$ cat config.mk
export PLATFORM = asap7
export DESIGN_NAME = tcam_update_ctrl
export DESIGN_NICKNAME = d
export VERILOG_FILES = /design/src/rtl/tcam_upd_pkg.sv /design/src/rtl/tcam_update_ctrl_free_slot_finder.sv /design/src/rtl/tcam_update_ctrl.sv
export SDC_FILE = /design/constraint.sdc
export NUM_CORES = 1
export LEC_CHECK = 0
export ABC_AREA = 1
export BUFFER_PORTS_ARGS = -buffer_cell BUFx2_ASAP7_75t_R
export CAP_MARGIN = 40
export CORE_ASPECT_RATIO = 0.75
export CORE_MARGIN = 0.75
export CORE_UTILIZATION = 45
export CORNER = BC
export CTS_BUF_LIST = BUFx4_ASAP7_75t_R
export CTS_CLUSTER_SIZE = 14
export DETAILED_ROUTE_END_ITERATION = 12
export GPL_TIMING_DRIVEN = 1
export HOLD_SLACK_MARGIN = 10.0
export PLACE_DENSITY = 0.69
export SLEW_MARGIN = 20
export SYNTH_ARGS = -nofsm -noshare
export SYNTH_HDL_FRONTEND = slang
export SYNTH_HIERARCHICAL = 1
export SYNTH_MINIMUM_KEEP_SIZE = 0
export SYNTH_SLANG_ARGS = --single-unit
$ cat constraint.sdc
# times in ps, capacitances in fF
create_clock -name clk -period 490 [get_ports clk]
set_input_delay 24.5 -clock clk [delete_from_list [all_inputs] [get_ports clk]]
set_output_delay 24.5 -clock clk [all_outputs]
set_load 1 [all_outputs]
$ cat src/rtl/tcam_upd_pkg.sv
// ----------------------------------------------------------------------------
// tcam_upd_pkg
// Shared types and constants for the TCAM update controller.
//   op_e     : request operation (insert / delete)
//   status_e : response status codes
//   state_e  : controller FSM states
//   STAT_W   : width of the optional statistics counters
//   sat_inc  : saturating increment used by the statistics counters
// ----------------------------------------------------------------------------
package tcam_upd_pkg;

   localparam int STAT_W = 16;

   typedef enum logic {
      OP_INSERT = 1'b0,
      OP_DELETE = 1'b1
   } op_e;

   typedef enum logic [1:0] {
      ST_OK        = 2'd0,
      ST_COVERED   = 2'd1,
      ST_FULL      = 2'd2,
      ST_NOT_FOUND = 2'd3
   } status_e;

   typedef enum logic [1:0] {
      IDLE   = 2'd0,
      LOOKUP = 2'd1,
      WRITE  = 2'd2,
      RESP   = 2'd3
   } state_e;

   function automatic logic [STAT_W-1:0] sat_inc(input logic [STAT_W-1:0] v);
      return (v == '1) ? v : v + 1'b1;
   endfunction

endpackage

$ cat src/rtl/tcam_update_ctrl_free_slot_finder.sv
// ----------------------------------------------------------------------------
// free_slot_finder
// Combinational priority encoder returning the lowest-index free CAM slot.
//   free_i : DEPTH-bit bitmap, 1 = slot free
//   idx_o  : lowest free index (0 when none free)
//   any_o  : at least one slot is free
// ----------------------------------------------------------------------------
module free_slot_finder #(
   parameter int DEPTH = 64
) (
   input  logic [DEPTH-1:0]         free_i,
   output logic [$clog2(DEPTH)-1:0] idx_o,
   output logic                     any_o
);

   localparam int AW = $clog2(DEPTH);

   // Scan from the top down so the last hit written is the lowest index.
   always_comb begin
      idx_o = '0;
      any_o = 1'b0;
      for (int unsigned i = DEPTH; i > 0; i--) begin
         if (free_i[i-1]) begin
            idx_o = AW'(i - 1);
            any_o = 1'b1;
         end
      end
   end

endmodule

$ cat src/rtl/tcam_update_ctrl.sv
// ----------------------------------------------------------------------------
// tcam_update_ctrl
// Management stage in front of a single-port ternary CAM. Accepts insert /
// delete requests, performs a coverage lookup for inserts, allocates the
// lowest free slot, drives the CAM write port and returns a status response.
// Occupancy is tracked with a valid bitmap; CAM contents are never scrubbed,
// stale entries are hidden by the cleared bitmap.
//
// Ports:
//   clk, rst_n                     clock, async active-low reset
//   req_valid/req_ready            request handshake
//   req_op/patt/mask/addr          request fields (0=INSERT, 1=DELETE)
//   rsp_valid/rsp_ready            response handshake
//   rsp_status/rsp_addr            response fields
//   cam_wEn/wAddr/wPatt/wMask      CAM write port
//   cam_mPatt, cam_match, cam_mAddr CAM match port (match is combinational)
//   occupancy, full, empty         occupancy status
//   stat_ins/del/rej               response counters (TCAM_UPD_STATS_EN only)
//
// Build option: define TCAM_UPD_STATS_EN to add the statistics counters.
// ----------------------------------------------------------------------------
module tcam_update_ctrl
   import tcam_upd_pkg::*;
#(
   parameter int DEPTH = 64,
   parameter int WIDTH = 36
) (
   input  logic                     clk,
   input  logic                     rst_n,
   input  logic                     req_valid,
   output logic                     req_ready,
   input  logic                     req_op,
   input  logic [WIDTH-1:0]         req_patt,
   input  logic [WIDTH-1:0]         req_mask,
   input  logic [$clog2(DEPTH)-1:0] req_addr,
   output logic                     rsp_valid,
   input  logic                     rsp_ready,
   output logic [1:0]               rsp_status,
   output logic [$clog2(DEPTH)-1:0] rsp_addr,
   output logic                     cam_wEn,
   output logic [$clog2(DEPTH)-1:0] cam_wAddr,
   output logic [WIDTH-1:0]         cam_wPatt,
   output logic [WIDTH-1:0]         cam_wMask,
   output logic [WIDTH-1:0]         cam_mPatt,
   input  logic                     cam_match,
   input  logic [$clog2(DEPTH)-1:0] cam_mAddr,
   output logic [$clog2(DEPTH):0]   occupancy,
   output logic                     full,
   output logic                     empty
`ifdef TCAM_UPD_STATS_EN
   ,
   output logic [STAT_W-1:0]        stat_ins,
   output logic [STAT_W-1:0]        stat_del,
   output logic [STAT_W-1:0]        stat_rej
`endif
);

   localparam int          AW      = $clog2(DEPTH);
   localparam logic [AW:0] DEPTH_C = (AW+1)'(DEPTH);
   localparam logic [AW:0] OCC_ONE = {{AW{1'b0}}, 1'b1};

   state_e             state_q, state_d;
   op_e                op_q, op_d;
   status_e            status_q, status_d;
   logic [WIDTH-1:0]   patt_q, patt_d;
   logic [WIDTH-1:0]   mask_q, mask_d;
   // Holds the delete address, then the allocated / covering / response address.
   logic [AW-1:0]      addr_q, addr_d;
   logic [DEPTH-1:0]   valid_q, valid_d;
   logic [AW:0]        occ_q, occ_d;
   logic [AW-1:0]      free_idx;
   logic               free_any;

   free_slot_finder #(
      .DEPTH (DEPTH)
   ) u_free_slot_finder (
      .free_i (~valid_q),
      .idx_o  (free_idx),
      .any_o  (free_any)
   );

   always_ff @(posedge clk or negedge rst_n) begin
      if (!rst_n) begin
         state_q  <= IDLE;
         op_q     <= OP_INSERT;
         status_q <= ST_OK;
         patt_q   <= '0;
         mask_q   <= '0;
         addr_q   <= '0;
         valid_q  <= '0;
         occ_q    <= '0;
      end else begin
         state_q  <= state_d;
         op_q     <= op_d;
         status_q <= status_d;
         patt_q   <= patt_d;
         mask_q   <= mask_d;
         addr_q   <= addr_d;
         valid_q  <= valid_d;
         occ_q    <= occ_d;
      end
   end

   always_comb begin
      state_d  = state_q;
      op_d     = op_q;
      status_d = status_q;
      patt_d   = patt_q;
      mask_d   = mask_q;
      addr_d   = addr_q;
      valid_d  = valid_q;
      occ_d    = occ_q;
      case (state_q)
         IDLE: begin
            if (req_valid) begin
               op_d   = op_e'(req_op);
               patt_d = req_patt;
               mask_d = req_mask;
               addr_d = req_addr;
               if (op_e'(req_op) == OP_INSERT) begin
                  state_d = LOOKUP;
               end else if (valid_q[req_addr]) begin
                  state_d = WRITE;
               end else begin
                  status_d = ST_NOT_FOUND;
                  state_d  = RESP;
               end
            end
         end
         LOOKUP: begin
            // A match on an invalid (stale) slot does not count as coverage.
            if (cam_match && valid_q[cam_mAddr]) begin
               status_d = ST_COVERED;
               addr_d   = cam_mAddr;
               state_d  = RESP;
            end else if ((occ_q == DEPTH_C) || !free_any) begin
               status_d = ST_FULL;
               addr_d   = '0;
               state_d  = RESP;
            end else begin
               addr_d  = free_idx;
               state_d = WRITE;
            end
         end
         WRITE: begin
            if (op_q == OP_INSERT) begin
               valid_d[addr_q] = 1'b1;
               occ_d           = occ_q + OCC_ONE;
            end else begin
               valid_d[addr_q] = 1'b0;
               occ_d           = occ_q - OCC_ONE;
            end
            status_d = ST_OK;
            state_d  = RESP;
         end
         RESP: begin
            if (rsp_ready) begin
               state_d = IDLE;
            end
         end
         default: state_d = IDLE;
      endcase
   end

   assign req_ready  = (state_q == IDLE);
   assign rsp_valid  = (state_q == RESP);
   assign rsp_status = status_q;
   assign rsp_addr   = addr_q;

   // Write port is decoded straight from the state register, so an async
   // reset during WRITE drops cam_wEn immediately.
   assign cam_wEn   = (state_q == WRITE);
   assign cam_wAddr = cam_wEn ? addr_q : '0;
   assign cam_wPatt = (cam_wEn && op_q == OP_INSERT) ? patt_q : '0;
   assign cam_wMask = (cam_wEn && op_q == OP_INSERT) ? mask_q : '0;
   assign cam_mPatt = patt_q;

   assign occupancy = occ_q;
   assign full      = (occ_q == DEPTH_C);
   assign empty     = (occ_q == '0);

`ifdef TCAM_UPD_STATS_EN
   logic [STAT_W-1:0] stat_ins_q, stat_del_q, stat_rej_q;
   logic              rsp_hs;

   assign rsp_hs = rsp_valid && rsp_ready;

   always_ff @(posedge clk or negedge rst_n) begin
      if (!rst_n) begin
         stat_ins_q <= '0;
         stat_del_q <= '0;
         stat_rej_q <= '0;
      end else if (rsp_hs) begin
         if (status_q == ST_OK) begin
            if (op_q == OP_INSERT) begin
               stat_ins_q <= sat_inc(stat_ins_q);
            end else begin
               stat_del_q <= sat_inc(stat_del_q);
            end
         end else begin
            stat_rej_q <= sat_inc(stat_rej_q);
         end
      end
   end

   assign stat_ins = stat_ins_q;
   assign stat_del = stat_del_q;
   assign stat_rej = stat_rej_q;
`endif

endmodule

==> results by group, run 1 <==
Outcome
  – Status: finished clean

Drt
  – Total wire length: ~5200 µm
  – Average wire per standard cell: 2.25 µm
  – Starting DRT DRC Count: 308
  – Via count: between 15,000 and 20,000
  – Post-DRT Antenna Nets: 0
  – Pre-antenna DRT Iters: 6
  – DRC: 0
  – Routed vias/inst: just over 7

Synth
  – YS warnings: 33
  – Cell Area, Synth: 185 µm²
  – Synth cell count leaders: INVx1 (276), NOR2x1 (185), NAND2x1 (184), AND3x1 (172), DFFASRHQNx1 (154)
  – XOR/XNOR share of the synthesized area: 0.693%
  – Synth area leader: DFFASRHQNx1
  – Sequential share of the synthesized area: 31.6%
  – Top cells by area in the synthesized netlist: DFFASRHQNx1 (32%), AOI21x1 (9.3%), OAI21x1 (8.8%)
  – Post-synthesis compound-gate area fraction: between 20% and 30%
  – Most frequent cell after synthesis: INVx1
  – Avg Cell Area, Syn: about 0.11 µm²
  – Synth Register Bits: around 150
  – Main combinational cell family by area after synthesis: compound AO/OA/AOI/OAI gates
  – Top cell type's share of synthesized area: between 30% and 40%
  – Simple-gate share of the synthesized area: about 28%
  – Top_reg_cell synth: DFFASRHQNx1
  – Adder-cell share of the synthesized area: less than 1%
  – Syn Inst Count: 1,615
  – Post-synthesis async set-or-reset flop share: 100%
  – Yosys cell types: 36

Critical path
  – Crit-path most repeated cell: AOI21x1
  – Worst EP required: 535 ps
  – Arrival time worst endpoint: 509 ps
  – Slowest CP cell: DFFASRHQNx1
  – Crit. End Element: register
  – CP Max Fanout: 5
  – FF-to-FF Start: valid_q[62]$_DFFE_PN0P_
  – CP startpoint: valid_q[62]$_DFFE_PN0P_
  – CP Class: register to register
  – Largest stage delay, worst path: 59 ps
  – Critical Path Source Type: register

Timing
  – Post-route minimum period: 464 ps
  – Min setup slack post-route: between 20 and 30 ps
  – Rel. slew slack: 20.9%
  – Clock skew: 4.55 ps
  – RSZ-0062 raised after global routing: false
  – Max Freq: 2160 MHz
  – Setup_tns: 0 ps
  – Max Transition Viols Final: 0
  – # setup viols final: 0
  – Final period util: 94.6%
  – Slew of the pin with the lowest slew margin: roughly 250 ps
  – Hold Fails Final Rpt: 0

Clocking
  – CTS buffer count: 17
  – CTS tree: done
  – Sinks on Clock Net: 154
  – Worst-Skew Late Latency: 60 ps
  – Post-CTS Resized: 0
  – CTS H-tree depth: 4
  – Root buffer cell: BUFx4
  – Clock Tree Buf Depth: 2
  – Clk slew on worst S/H paths: 21 ps

Placement
  – Placement Cell Area: 206 µm²
  – Place WS: about 35 ps
  – Port Buffers: 223
  – DP HPWL: 3500 µm
  – GPL Wtd Cong: 0.579

Floorplan
  – Die Span X: 24.9 µm
  – Die height: 19.1 µm
  – Starting Density: between 40 and 50%
  – Row cnt: 64
  – Die ar.: 475 µm²
  – Core area: 404 µm²
  – Top Ports: between 200 and 250

Pwr
  – Pwr dens: 13,700 nW/µm²
  – Worst VDD drop: 4.20 mV
  – Pleak: 115 nW

Final layout
  – Synth-to-layout area growth: 22.3%
  – Diodes inserted: 0
  – Layout cell share with drive strength beyond 1: approximately 28%
  – # nets final: 2,245
  – Design Area, Final: between 200 and 250 µm²
  – Fillers: 2,176

GRT
  – GRT Overall Usage: 13.2%
  – Largest net degree at the start of global routing: 99
  – Vias in the first global route: between 10,000 and 15,000
  – Grt ovf: 0
  – First-pass GRT wire length: 7860 µm

Flow run
  – Max-capacitance violation count: 0

Min path
  – Hold Crit Class: input port to async pin
timing repair:
action	in CTS	in global routing
setup buffers	0	0
hold buffers	231	0
endpoints found under the hold margin	237	0
path summary, 6_finish.rpt:
check | end | slack [ps] | depth (start not counted)
hold reg to reg | rsp_status[1]$_DFFE_PN0P_ | 40 | 1
setup reg to reg | rsp_addr[0]$_DFFE_PN0P_ | 26 | 37
setup / recovery | rsp_addr[0]$_DFFE_PN0P_ | 26 | 37
max in group asynchronous | mask_q[4]$_DFFE_PN0P_ | 392 | 5
min in group clk | op_q$_DFFE_PN0P_ | 17 | 6
hold / removal | valid_q[52]$_DFFE_PN0P_ | 13 | 5
cell families (layout without fill, tap and decap cells):
| kind of cell | Yosys count | after routing |
|---|---|---|
| compound gates | 474 | 474 |
| xor+xnor | 8 | 8 |
| fa+ha+maj | 2 | 2 |
| buf+inv | 397 | 795 |
| flops | 154 | 154 |
| other cells | 1 | 154 |
| simple gates | 579 | 579 |
where the power goes:
part           switching, W  total [W]  internal, W
clock              0.000186   0.000304     0.000119
combinational       0.00102    0.00178     0.000765
sequential         0.000263    0.00101     0.000747
total               0.00146    0.00309      0.00163
worst max-delay path, delay by kind of cell (launching register included):
family          cells  cell delay, ps
buf+inv             2              20
simple gates        2              18
compound gates     33             348
flops               1              59
per-stage QoR:
| step | hold slack [ps] | std cells | util, % | power, W |
|---|---|---|---|---|
| after floorplan | 7.60 | 1768 | - | 0.00235 |
| after global routing | 11.9 | 2294 | 56.0 | 0.00320 |
| after global placement | 38.4 | 2023 | 50.5 | 0.00267 |
| after CTS | 11.6 | 2294 | 56.0 | 0.00308 |
| after detailed placement | 38.4 | 2031 | 51.0 | 0.00272 |
| final | 12.6 | 2294 | 56.0 | 0.00309 |
registers in the layout (all words and copies together), names as in the netlist:
register    count
valid_q        64
cam_mPatt      36
mask_q         36
occupancy       7
rsp_addr        6
rsp_status      2
state_q         2
op_q            1
routing by layer:
metal	wire length, µm	GRT usage, %	vias up
M6	6	0	0
M7	0	0	-
M1	-	-	6073
M5	178	2.53	4
M4	584	3.76	229
M3	2540	27.1	1216
M2	1860	30.8	8767
area by class of cell:
cell class | instances | area [µm²] | share of cell area [%]
multi-input combinational | 1063 | 105 | 46.3
clock buffer | 22 | 2.25 | 0.992
sequential | 154 | 58.4 | 25.8
inverter | 289 | 12.9 | 5.68
tie | 154 | 6.74 | 2.98
clock inverter | 10 | 1.04 | 0.457
timing repair buffer | 474 | 36.6 | 16.1
tap | 128 | 3.73 | 1.65
cell usage in the layout, fill, tap and decap left out, types with 2 or more instances in the layout:
master | Yosys | final
NAND2x1 | 184 | 183
INVx3 | 1 | 4
FAx1 | 2 | 2
OR4x1 | 3 | 3
INVx4 | 0 | 2
BUFx16f | 0 | 6
OAI21x1 | 140 | 140
AOI21x1 | 148 | 148
DFFASRHQNx1 | 154 | 154
XNOR2x2 | 3 | 3
XOR2x2 | 5 | 5
NOR2x1 | 185 | 184
INVx2 | 12 | 15
OR5x1 | 2 | 2
AND3x1 | 172 | 172
NAND2x2 | 1 | 2
TIEHIx1 | 1 | 154
OA21x2 | 44 | 44
BUFx2 | 84 | 453
BUFx6f | 3 | 5
AOI211x1 | 15 | 15
INVx5 | 0 | 2
AND2x2 | 16 | 16
AO21x1 | 124 | 124
BUFx4 | 1 | 22
INVx1 | 276 | 275
BUFx3 | 13 | 10
AND4x1 | 7 | 7
OR2x2 | 5 | 5
(Power assumes the default switching activity.)
==> run 2, diff against run 1 <==
--- a/config.mk
+++ b/config.mk
@@ -17,7 +17,7 @@
 export DETAILED_ROUTE_END_ITERATION = 12
 export GPL_TIMING_DRIVEN = 1
 export HOLD_SLACK_MARGIN = 10.0
-export PLACE_DENSITY = 0.69
+export PLACE_DENSITY = 0.64
 export SLEW_MARGIN = 20
 export SYNTH_ARGS = -nofsm -noshare
 export SYNTH_HDL_FRONTEND = slang
==> run 2 against run 1 <==
Compared with the run above: register-to-register slack about the same; first-iteration DRC count down 7.8%; via count up 1.5%; setup slack worse by 1.3 ps; largest cell class unchanged.
==> results by group, run 2 (synthesis gave the netlist of run 1 again) <==
GRT
  – Vias in the first global route: 15,100 (was 15,000)
  – Largest net degree at the start of global routing: 102 (was 99)
  – Grt ovf: 0 (unchanged)
  – GRT Overall Usage: 13.3% (was 13.2%)
  – First-pass GRT wire length: 7910 µm (was 7860 µm)

Drt
  – Starting DRT DRC Count: 284 (was 308)
  – Via count: 16,500 (was 16,300)
  – Total wire length: 5210 µm (was 5170 µm)
  – DRC: 0 (unchanged)
  – Post-DRT Antenna Nets: 0 (unchanged)
  – Pre-antenna DRT Iters: 4 (was 6)
  – Routed vias/inst: 7.13 (was 7.10)
  – Average wire per standard cell: 2.25 µm (about the same)

Critical path
  – FF-to-FF setup slack: 25 ps (was 26 ps)
  – Arrival time worst endpoint: 513 ps (was 509 ps)
  – Crit. End Element: register (unchanged)
  – Slowest CP cell: DFFASRHQNx1 (unchanged)
  – FF-to-FF Start: valid_q[62]$_DFFE_PN0P_ (unchanged)
  – Reg2reg end: rsp_addr[0]$_DFFE_PN0P_ (unchanged)
  – Worst EP required: 538 ps (was 535 ps)
  – Cell family with most CP delay: compound AO/OA/AOI/OAI gates (unchanged)
  – CP Class: register to register (unchanged)
  – CP Max Fanout: 5 (unchanged)
  – Largest stage delay, worst path: 59 ps (about the same)
  – Buf/Inv on CP: 2 (unchanged)
  – Worst reg2reg path depth: 37 (unchanged)
  – Critical Path Source Type: register (unchanged)
  – Crit-path most repeated cell: AOI21x1 (unchanged)

Floorplan
  – Die ar.: 475 µm² (unchanged)
  – Core area: 404 µm² (unchanged)
  – Top Ports: 224 (unchanged)
  – Die Span X: 24.9 µm (unchanged)
  – Die height: 19.1 µm (unchanged)
  – Row cnt: 64 (unchanged)
  – Starting Density: 45.8% (unchanged)

Timing
  – Rel. slew slack: 30.3% (was 20.9%)
  – # setup viols final: 0 (unchanged)
  – Max Freq: 2150 MHz (was 2160 MHz)
  – Post-route minimum period: 465 ps (was 464 ps)
  – Hold Fails Final Rpt: 0 (unchanged)
  – Min Hold Slack: 14.9 ps (was 12.6 ps)
  – Max Transition Viols Final: 0 (unchanged)
  – RSZ-0062 raised after global routing: false (unchanged)
  – Clock skew: 5.15 ps (was 4.55 ps)
  – Slew of the pin with the lowest slew margin: 223 ps (was 253 ps)
  – Final period util: 94.9% (was 94.6%)
  – Setup_tns: 0 ps (unchanged)

Clocking
  – Clk slew on worst S/H paths: 22 ps (was 21 ps)
  – Root buffer cell: BUFx4 (unchanged)
  – Worst-Skew Late Latency: 62 ps (was 60 ps)
  – CTS buffer count: 17 (unchanged)
  – CTS H-tree depth: 4 (unchanged)
  – Clock Tree Buf Depth: 2 (unchanged)
  – Post-CTS Resized: 0 (unchanged)
  – Sinks on Clock Net: 154 (unchanged)
  – CTS tree: done (unchanged)

Final layout
  – Reg with most FFs: valid_q (unchanged)
  – Most common cell after layout, fill and taps aside: BUFx2 (unchanged)
  – Fillers: 2,259 (was 2,176)
  – Design Area, Final: 228 µm² (was 226 µm²)
  – # nets final: 2,269 (was 2,245)
  – Commonest cells after routing, fill and taps aside: BUFx2 (478), INVx1 (275), NOR2x1 (184), NAND2x1 (183), AND3x1 (172) (was BUFx2 (453), INVx1 (275), NOR2x1 (184), NAND2x1 (183), AND3x1 (172))
  – Layout cell share with drive strength beyond 1: 28.4% (was 27.6%)
  – Synth-to-layout area growth: 23.1% (was 22.3%)
  – Diodes inserted: 0 (unchanged)
  – Final Non-Filler Cells: 2,318 (was 2,294)
  – Max reg flops: 64 (unchanged)

Min path
  – Hold Crit Class: input port to register (was input port to async pin)
  – Min-delay src: req_op
  – Worst Hold Path EP: op_q$_DFFE_PN0P_
  – WHS Path Cells: 6

Flow run
  – Max-capacitance violation count: 0 (unchanged)

Pwr
  – Psw: 0.00148 W (was 0.00146 W)
  – Pleak: 115 nW (about the same)
  – Int Pwr: 0.00163 W (about the same)
  – Comb pwr share: 58.3% (was 57.5%)
  – Pwr dens: 13,600 nW/µm² (was 13,700 nW/µm²)
  – Worst VDD drop: 5.77 mV (was 4.20 mV)
  – Switching share of power: 47.7% (was 47.3%)
  – Clock Power Share: 9.5% (was 9.8%)
  – Power after layout: 0.00311 W (was 0.00309 W)
  – Sequential power share: 32.1% (was 32.6%)

Placement
  – DP HPWL: 3530 µm (was 3500 µm)
  – Placement Cell Area: 206 µm² (about the same)
  – Port Buffers: 223 (unchanged)
  – GPL Wtd Cong: 0.603 (was 0.579)
  – Placed cells: 2,030 (was 2,031)

Outcome
  – Status: finished clean (unchanged)
run 2: routing by layer:
metal	routed length [µm]	global-route usage (%)	share of wire [%]
M7	0	0	0
M6	0	0	0
M5	205	3.02	3.9
M4	576	4.29	11
M3	2510	26.4	48
M2	1910	31.3	37
run 2: layout make-up:
| class | instances | area [µm²] | share of cell area [%] |
|---|---|---|---|
| inverter | 289 | 12.9 | 5.65 |
| timing repair buffer | 498 | 37.9 | 16.6 |
| multi-input combinational | 1063 | 105 | 46.0 |
| tap | 128 | 3.73 | 1.64 |
| clock inverter | 15 | 1.66 | 0.730 |
| tie | 154 | 6.74 | 2.96 |
| sequential | 154 | 58.4 | 25.6 |
| clock buffer | 17 | 1.74 | 0.762 |
run 2: worst max path at each step:
stage / endpoint / startpoint / slack [ps] / cells after the start
detailed placement: rsp_addr[0]$_DFFE_PN0P_ / valid_q[62]$_DFFE_PN0P_ / 32 / 37
finish: rsp_addr[0]$_DFFE_PN0P_ / valid_q[62]$_DFFE_PN0P_ / 25 / 37
floorplan: rsp_addr[0]$_DFFE_PN0P_ / valid_q[63]$_DFFE_PN0P_ / 65 / 36
CTS: rsp_addr[0]$_DFFE_PN0P_ / valid_q[62]$_DFFE_PN0P_ / 30 / 37
global route: rsp_addr[0]$_DFFE_PN0P_ / valid_q[62]$_DFFE_PN0P_ / 6 / 37
global placement: rsp_addr[0]$_DFFE_PN0P_ / valid_q[62]$_DFFE_PN0P_ / 36 / 37
run 2: power groups by stage:
stage | sequential, W | clock [W] | combinational (W)
final | 0.000999 | 0.000296 | 0.00181
after global routing | 0.00101 | 0.000314 | 0.00189
after CTS | 0.000995 | 0.000299 | 0.00179
after detailed placement | 0.00101 | 0 | 0.00170
after global placement | 0.00101 | 0 | 0.00167
after floorplan | 0.000966 | 0 | 0.00139
run 2: what timing repair did:
item,in CTS,in global routing
endpoints found under the hold margin,126,10
hold buffers,254,2
setup buffers,0,0
run 2: metrics by stage:
step | setup WS [ps] | util, %
2_1_floorplan | 64.9 | -
3_3_place_gp | 35.6 | 50.5
3_5_place_dp | 32.4 | 50.9
4_1_cts | 29.5 | 56.3
5_1_grt | 5.54 | 56.4
6_report | 25.1 | 56.4
run 2: tightest hold or removal path, delay by kind of cell:
family,cells,cell delay (ps)
buf+inv,4,43
compound gates,1,13
simple gates,1,9
